File: src/rtl/bound_flasher_pkg.sv
// Shared types and helpers for the bound flasher: sweep states, per-state
// target marks and the kickback-capable states.
package bound_flasher_pkg;

  typedef enum logic [2:0] {
    IDLE,
    UP1,
    DN1,
    UP2,
    DN2,
    UP3,
    DN3
  } state_e;

  function automatic int unsigned target_of(input state_e      s,
                                            input int unsigned n_led,
                                            input int unsigned lo_mark,
                                            input int unsigned hi_mark,
                                            input int unsigned end_mark);
    case (s)
      UP1:     return n_led;
      DN1:     return lo_mark;
      UP2:     return hi_mark;
      UP3:     return end_mark;
      default: return 0;
    endcase
  endfunction

  // Down sweeps whose dwell tick can bounce back to the preceding up sweep.
  function automatic logic is_kick_state(input state_e s);
    return (s == DN1) || (s == DN2);
  endfunction

endpackage

File: src/rtl/bound_flasher_gen_step_prescaler.sv
// Step-rate prescaler: emits a one-cycle tick every STEP_DIV enabled cycles;
// clear forces the count back to zero.
module step_prescaler #(
  parameter int unsigned STEP_DIV = 1
) (
  input  logic clk,
  input  logic rst_n,
  input  logic clear_i,
  input  logic enable_i,
  output logic tick_o
);

  localparam int unsigned CW = (STEP_DIV > 1) ? $clog2(STEP_DIV) : 1;
  localparam logic [CW-1:0] LAST = CW'(STEP_DIV - 1);

  logic [CW-1:0] cnt_q, cnt_d;

  assign tick_o = enable_i && (cnt_q == LAST);

  always_comb begin
    cnt_d = cnt_q;
    if (clear_i) begin
      cnt_d = '0;
    end else if (enable_i) begin
      cnt_d = tick_o ? '0 : cnt_q + CW'(1);
    end
  end

  always_ff @(posedge clk or negedge rst_n) begin
    if (!rst_n) begin
      cnt_q <= '0;
    end else begin
      cnt_q <= cnt_d;
    end
  end

endmodule

File: src/rtl/bound_flasher_gen.sv
// Parametrised bound flasher: thermometer LED bar sweeping a six-phase
// up/down pattern with kickback, a step prescaler and busy/level status.
module bound_flasher_gen
  import bound_flasher_pkg::*;
#(
  parameter int unsigned N_LED    = 16,
  parameter int unsigned LO_MARK  = 5,
  parameter int unsigned HI_MARK  = 11,
  parameter int unsigned END_MARK = 6,
  parameter int unsigned STEP_DIV = 1,
  localparam int unsigned LW      = $clog2(N_LED + 1)
) (
  input  logic             clk,
  input  logic             reset,
  input  logic             flick,
  output logic [N_LED-1:0] LED,
  output logic [LW-1:0]    level,
  output logic             busy
);

  if (N_LED < 4 || LO_MARK == 0 || LO_MARK >= HI_MARK || HI_MARK >= N_LED ||
      END_MARK == 0 || END_MARK > N_LED || STEP_DIV < 1) begin : g_bad_params
    $error("bound_flasher_gen: illegal parameter combination");
  end

  state_e           state_q, state_d;
  logic [LW-1:0]    level_q, level_d;
  logic [LW-1:0]    target;
  logic [N_LED-1:0] led_q, led_d;
  logic             busy_q;
  logic             idle;
  logic             tick;

  assign idle   = (state_q == IDLE);
  assign target = LW'(target_of(state_q, N_LED, LO_MARK, HI_MARK, END_MARK));

  step_prescaler #(
    .STEP_DIV (STEP_DIV)
  ) u_prescaler (
    .clk      (clk),
    .rst_n    (reset),
    .clear_i  (idle),
    .enable_i (!idle),
    .tick_o   (tick)
  );

  always_comb begin
    state_d = state_q;
    level_d = level_q;
    if (idle) begin
      if (flick) begin
        state_d = UP1;
        level_d = '0;
      end
    end else if (tick) begin
      // DN2 can also bounce at the low mark, holding the level for that step.
      if (state_q == DN2 && level_q == LW'(LO_MARK) && flick) begin
        state_d = UP2;
      end else if (level_q == target) begin
        if (is_kick_state(state_q) && flick) begin
          state_d = (state_q == DN1) ? UP1 : UP2;
        end else begin
          unique case (state_q)
            UP1:     state_d = DN1;
            DN1:     state_d = UP2;
            UP2:     state_d = DN2;
            DN2:     state_d = UP3;
            UP3:     state_d = DN3;
            default: state_d = IDLE;
          endcase
        end
      end else if (level_q < target) begin
        level_d = level_q + LW'(1);
      end else begin
        level_d = level_q - LW'(1);
      end
    end
  end

  always_comb begin
    led_d = '0;
    for (int i = 0; i < N_LED; i++) begin
      led_d[i] = (LW'(i) < level_d);
    end
  end

  always_ff @(posedge clk or negedge reset) begin
    if (!reset) begin
      state_q <= IDLE;
      level_q <= '0;
      led_q   <= '0;
      busy_q  <= 1'b0;
    end else begin
      state_q <= state_d;
      level_q <= level_d;
      led_q   <= led_d;
      busy_q  <= (state_d != IDLE);
    end
  end

  assign LED   = led_q;
  assign level = level_q;
  assign busy  = busy_q;

endmodule

File: config.mk
export PLATFORM = asap7
export DESIGN_NAME = bound_flasher_gen
export DESIGN_NICKNAME = d
export VERILOG_FILES = /design/src/rtl/bound_flasher_pkg.sv /design/src/rtl/bound_flasher_gen_step_prescaler.sv /design/src/rtl/bound_flasher_gen.sv
export SDC_FILE = /design/constraint.sdc
export NUM_CORES = 1
export LEC_CHECK = 0
export ABC_AREA = 1
export BUFFER_PORTS_ARGS = -buffer_cell BUFx2_ASAP7_75t_R
export CAP_MARGIN = 15
export CELL_PAD_IN_SITES_DETAIL_PLACEMENT = 1
export CELL_PAD_IN_SITES_GLOBAL_PLACEMENT = 1
export CORE_UTILIZATION = 42
export CORNER = TC
export CTS_CLUSTER_DIAMETER = 25
export DETAILED_ROUTE_END_ITERATION = 12
export GPL_TIMING_DRIVEN = 0
export PLACE_DENSITY = 0.88
export RECOVER_POWER = 25
export SLEW_MARGIN = 30
export SYNTH_ARGS = -nofsm -noshare
export SYNTH_HDL_FRONTEND = slang
export SYNTH_SLANG_ARGS = --single-unit
File: constraint.sdc
# times in ps, capacitances in fF
create_clock -name clk -period 400 [get_ports clk]
set_clock_uncertainty 20 [all_clocks]
set_input_delay 80 -clock clk [delete_from_list [all_inputs] [get_ports clk]]
set_output_delay 80 -clock clk [all_outputs]
set_load 1 [all_outputs]
=== After elaboration in Yosys (flattened, before gate mapping) ===
Cells that the tools add are included.

* Add/subtract/negate cells: 3
* Multipliers: 0
* Divide/modulo/power cells: 0
* Order comparisons: 17
* Eq/ne operators: 7
* Shift operators: 0
* Mux-type cells: 17
* Bitwise logic cells: 1
* Reduce and logical (&&, ||, !) cells: 8

{| class="wikitable"
|+ Operator list
! operator !! count
|-
| 4-bit by 5-bit less-than comparator with 1-bit output (first input constant) || 8
|-
| 5-bit two-way mux || 6
|-
| 3-bit by 5-bit less-than comparator with 1-bit output (first input constant) || 4
|-
| 5-bit one-hot mux with 4 select lines || 1
|-
| 3-bit two-way mux || 6
|-
| 3-bit one-hot mux with 5 select lines || 1
|-
| 1-bit by 5-bit less-than comparator with 1-bit output (first input constant) || 2
|-
| 2-bit by 5-bit less-than comparator with 1-bit output (first input constant) || 2
|-
| 3-bit by 2-bit == test with 1-bit output (second input constant) || 2
|-
| 3-bit == test (second input constant) || 2
|-
| 5-bit by 1-bit adder with 5-bit output (second input constant) || 1
|-
| 5-bit by 3-bit == test with 1-bit output (second input constant) || 1
|-
| 5-bit == test || 1
|-
| 5-bit less-than comparator || 1
|-
| 5-bit by 1-bit subtractor with 5-bit output (second input constant) || 1
|-
| 1-bit logical AND || 4
|-
| 3-bit by 1-bit == test with 1-bit output (second input constant) || 1
|-
| 3-bit logical NOT || 1
|-
| 3-bit nonzero test || 1
|-
| 1-bit two-way mux || 2
|-
| 2-bit two-way mux || 1
|-
| 1-bit adder (second input constant) || 1
|-
| 1-bit logical NOT || 1
|-
| 1-bit logical OR || 1
|-
| 1-bit NOT || 1
|}

* Bits in registers: 26
* Latch bits: 0
* RAM bits: 0
* Bits in read-only memories: 0
* Bits of input ports: 3
* Output and inout port bits: 22
* Logic and storage cells: 58
* Memories: 0

=== Longest topological paths before layout ===
* Word-level depth: 9
* Gate-level depth with buffers: 16
* Depth with buffers taken out: 15

=== By module ===
Synthesis repeated with hierarchy kept, for this count alone.

* Cell total of the unflattened synthesis: 214
* Area total of the unflattened synthesis: 28.752 µm²

{| class="wikitable"
|+ By module, submodules not included
! module !! times used !! cells each !! area each (µm²) !! seq. area each (µm²)
|-
| bound_flasher_gen || 1 || 210 || 28.023 || 9.098
|-
| step_prescaler || 1 || 4 || 0.729 || 0.379
|}

=== Worst setup path before layout ===
OpenSTA, ideal clock, no wires.

* Path kind: reg-to-reg
* Start: register state_q[0]
* End: register led_q[0], in the netlist LED[0]
* Arrival: 378.1 ps
* Path slack: -25.2 ps
* Cell stages (with the launch flop): 15
* Path buffers: 0
* Clock period less this slack: 425.2 ps
* Cell sequence: DFFASRHQNx1 -> INVx2 -> OAI21x1 -> AOI21x1 -> NOR2x1 -> NAND2x1 -> NOR2x2 -> NAND2x2 -> NAND2x1 -> AOI21x1 -> AND2x2 -> AOI21x1 -> NAND2x1 -> NOR2x1 -> NAND3x1

* Word-level cells in the longest chain between the ends: 9

{| class="wikitable"
|+ Ends and longest elaborated chain
! what !! RTL line !! text
|-
| start, declared || bound_flasher_gen.sv:26 || <nowiki>state_e state_q, state_d;</nowiki>
|-
| start signal, assigned || bound_flasher_gen.sv:94 || <nowiki>state_q <= state_d;</nowiki>
|-
| 3-bit == test (tied with other cells) || bound_flasher_pkg.sv:20 || <nowiki>case (s)</nowiki>
|-
| 5-bit one-hot mux with 4 select lines || bound_flasher_pkg.sv:20 ||
|-
| 5-bit less-than comparator || bound_flasher_gen.sv:72 || <nowiki>end else if (level_q < target) begin</nowiki>
|-
| 5-bit two-way mux || bound_flasher_gen.sv:72 ||
|-
| 5-bit two-way mux || bound_flasher_gen.sv:59 || <nowiki>end else if (level_q == target) begin</nowiki>
|-
| 5-bit two-way mux || bound_flasher_gen.sv:57 || <nowiki>if (state_q == DN2 && level_q == LW'(LO_MARK) && flick) begin</nowiki>
|-
| 5-bit two-way mux || bound_flasher_gen.sv:55 || <nowiki>end else if (tick) begin</nowiki>
|-
| 5-bit two-way mux * || bound_flasher_gen.sv:50 || <nowiki>if (idle) begin</nowiki>
|-
| 1-bit by 5-bit less-than comparator with 1-bit output * || bound_flasher_gen.sv:83 || <nowiki>led_d[i] = (LW'(i) < level_d);</nowiki>
|-
| named net led_d[0] || bound_flasher_gen.sv:29 || <nowiki>logic [N_LED-1:0] led_q, led_d;</nowiki>
|-
| end signal, assigned || bound_flasher_gen.sv:96 || <nowiki>led_q <= led_d;</nowiki>
|-
| end, declared || bound_flasher_gen.sv:29 ||
|}

Mark *: on every way through the listed nets, which the timed path passes. The rest lies on a longest branch.

=== Worst setup path after layout ===
* Start: register state_q[2]
* End: register led_q[10], in the netlist LED[10]

* Word-level cells in the longest chain between the ends: 9

{| class="wikitable"
|+ Ends and longest elaborated chain
! what !! RTL line
|-
| 3-bit == test (tied with other cells) || bound_flasher_pkg.sv:20
|-
| 5-bit one-hot mux with 4 select lines || bound_flasher_pkg.sv:20
|-
| 5-bit less-than comparator || bound_flasher_gen.sv:72
|-
| 5-bit two-way mux || bound_flasher_gen.sv:72
|-
| 5-bit two-way mux || bound_flasher_gen.sv:59
|-
| 5-bit two-way mux || bound_flasher_gen.sv:57
|-
| 5-bit two-way mux || bound_flasher_gen.sv:55
|-
| 5-bit two-way mux * || bound_flasher_gen.sv:50
|-
| 4-bit by 5-bit less-than comparator with 1-bit output * || bound_flasher_gen.sv:83
|-
| named net led_d[10] || bound_flasher_gen.sv:29
|}

Marks and branches as above.

==> flow_summary_export.csv <==
group,metric,value,unit
status,status,"finished with violations",
status,violations,"negative setup slack",
global_routing,grt_max_degree,25,
place,dpl-instance-area,32.2,µm²
place,dp_hpwl,431,µm
global_routing,grt_pass1_vias,1973,
logic_synthesis,synthCells,216,
sta,slew-limit-headroom,0.666,
critical_path,path_max_fanout,5,
route,route.layer.m2.wl,194,µm
clock_network,cts_tree,"done",
sta,finalHoldViolations,0,
clock_network,h-tree-depth,1,
route,final_antenna_net_count,0,
sta,drv_slew,0,
logic_synthesis,yosysWarnings,1,
die,io_pins,25,
route,vias,2049,
die,fp.dieH,10.1,µm
route,wl_per_cell,1.66,µm
cells_and_area,syn_to_final_growth,27.9,%
critical_path,startpoint_type,"flip-flop",
cells_and_area,seq_area,9.10,µm²
cells_and_area,drive_above_1_share,0.372,
clock_network,numClockSinks,24,
logic_synthesis,synth.avg_cell_area,0.128,µm²
place,gp_congestion,0.539,
die,core,63.0,µm²
critical_path,critPathRequiredTime,416,ps
clock_network,cts_root_buf,"BUFx2",
sta,fmax,2290,MHz
route,drt_iter0_drc,18,
clock_network,clock_path_buffers,2,
cells_and_area,stdcell_area,35.4,µm²
cells_and_area,multi_input_area,15.6,µm²
logic_synthesis,syn_area,27.7,µm²
place,io_buffer_count,24,
route,first_pass_iters,3,
die,rows,29,
sta,rsz0062_at_grt,"yes",
global_routing,grt_pass1_wl,919,µm
die,start_util,0.439,
global_routing,grt_use_total,0.0730,
route,drc_errors,0,
route,wl_m4,31,µm
logic_synthesis,synth_top_area_frac,0.329,
critical_path,end_kind,"flip-flop",
logic_synthesis,synth_cell_types,29,
die,die_area,102,µm²
clock_network,clk_latency,51,ps
sta,setup_slack,-36.0,ps
flow_run,drv_cap,0,
sta,finalCritPeriodShare,1.09,
sta,worstMarginPinSlew,107,ps
sta,finalCriticalPeriod,436,ps
sta,setup_viol_count_final,15,
global_routing,grt-ovfl-total,0,
route,wl,583,µm
logic_synthesis,synth_seq_cells,24,
clock_network,clk_transition_reported_paths,42,ps
die,die_w,10.1,µm
clock_network,hold_buffers,0,
min_path,hp-class,"in -> async",
cells_and_area,nFillCells,491,
logic_synthesis,synth_area_leaders,"DFFASRHQNx1, AOI21x1, NAND2x1",
logic_synthesis,synth_area_leader_cell,"DFFASRHQNx1",
route,vias_per_cell,5.84,
critical_path,crit_arrival,452,ps
place,place_worst_setup_slack,-51.9,ps
clock_network,numCtsBuffers,3,
cells_and_area,nets,297,
route,routed-wl-m3,336,µm
cells_and_area,n_antenna_cell,0,
logic_synthesis,yosysSeqAreaShare,0.329,
critical_path,crit_type,"reg -> reg",
stage by stage:
stage	hold WS, ps	util	TNS, ps	cells
2_1_floorplan	38.8	-	-143	239
3_3_place_gp	79.2	0.511	-568	321
3_5_place_dp	79.5	0.511	-637	321
4_1_cts	17.0	0.544	-420	342
5_1_grt	16.7	0.561	-654	351
6_report	16.3	0.561	-422	351
critical path, cell delays in order, from the launching register on:
cell	delay, ps
DFFASRHQNx1	80
BUFx6f	31
NAND2x2	21
OAI21x1	17
NAND2x1	21
NOR2x1	17
AOI21x1	29
NAND2x2	19
NAND2x2	18
NAND2x1	12
XOR2x2	35
AOI21x1	21
NAND2x2	27
BUFx3	23
NOR3x1	14
NOR2x1	12
flip-flops by register name, indices dropped and copies added, names as in the netlist:
register  cells
LED          16
level         4
state_q       3
busy          1
final timing paths:
check                                start    endpoint  slack, ps  cells past startpoint
min in group clk                     flick  state_q[0]         39                      2
worst min register to register    level[0]      LED[2]         87                      3
worst min-delay path                 reset     LED[13]         16                      1
worst max register to register  state_q[2]     LED[10]        -36                     15
max in group asynchronous            reset    level[1]        315                      1
worst max-delay path            state_q[2]     LED[10]        -36                     15
synthesized netlist by cell type:
master       number
AOI21x1          26
AO21x1           10
AND3x1            3
OA21x2            4
AO221x1           2
AO31x2            1
XOR2x2            4
NOR2x1           16
NOR2x2            3
AND2x2            5
AND5x1            1
NAND2x1          23
NOR3x1            2
DFFASRHQNx1      24
NAND3x1           9
TIEHIx1           1
OR4x1             1
BUFx2             4
INVx5             1
BUFx12f           1
INVx2             8
NAND2x2           6
OR3x1             1
MAJx2             1
INVx1            38
BUFx3             2
NAND3x2           1
BUFx6f            2
OAI21x1          16
cell usage in the layout, fill, tap and decap left out, types with 9 or more instances in the layout:
cell          n
TIEHIx1      24
INVx2        13
NAND2x2      10
INVx1        32
NAND3x1       9
BUFx3        25
AOI21x1      26
DFFASRHQNx1  24
NAND2x1      19
OAI21x1      16
BUFx2        31
NOR2x1       14
AO21x1       10
kinds of logic (layout without fill, tap and decap cells):
group | after synthesis | in the layout | synth area share
adder cells (fa/ha/maj) | 1 | 1 | 0.00474
AO/OA/AOI/OAI | 59 | 59 | 0.242
other | 1 | 24 | 0.00158
XOR/XNOR | 4 | 4 | 0.0232
AND/OR/NAND/NOR | 71 | 71 | 0.281
flip-flops | 24 | 24 | 0.329
buffers and inverters | 56 | 110 | 0.118
per-layer routing:
layer | up-vias | part of all wire | GRT usage
M2 | 1155 | 0.33 | 0.137
M1 | 805 | - | -
M5 | 0 | 0.034 | 0.0220
M7 | - | 0 | 0
M6 | 0 | 0 | 0
M3 | 66 | 0.58 | 0.175
M4 | 23 | 0.053 | 0.0154
cell type report:
cell class | count | share of cell area
buffer | 9 | 0.0280
clock buffer | 4 | 0.0111
timing repair buffer | 50 | 0.119
tie | 24 | 0.0297
inverter | 47 | 0.0660
sequential | 24 | 0.257
tap | 58 | 0.0478
multi-input combinational | 135 | 0.441
timing repair:
item | in CTS | in global routing
gates resized for setup | 6 | 7
gates cloned | 1 | 0
setup buffers | 16 | 10
endpoints found under the setup margin | 16 | 18
pin swaps | 14 | 16
Power is not shown: default switching activity piles up to over one toggle a cycle in this logic, so the estimate is an artifact.
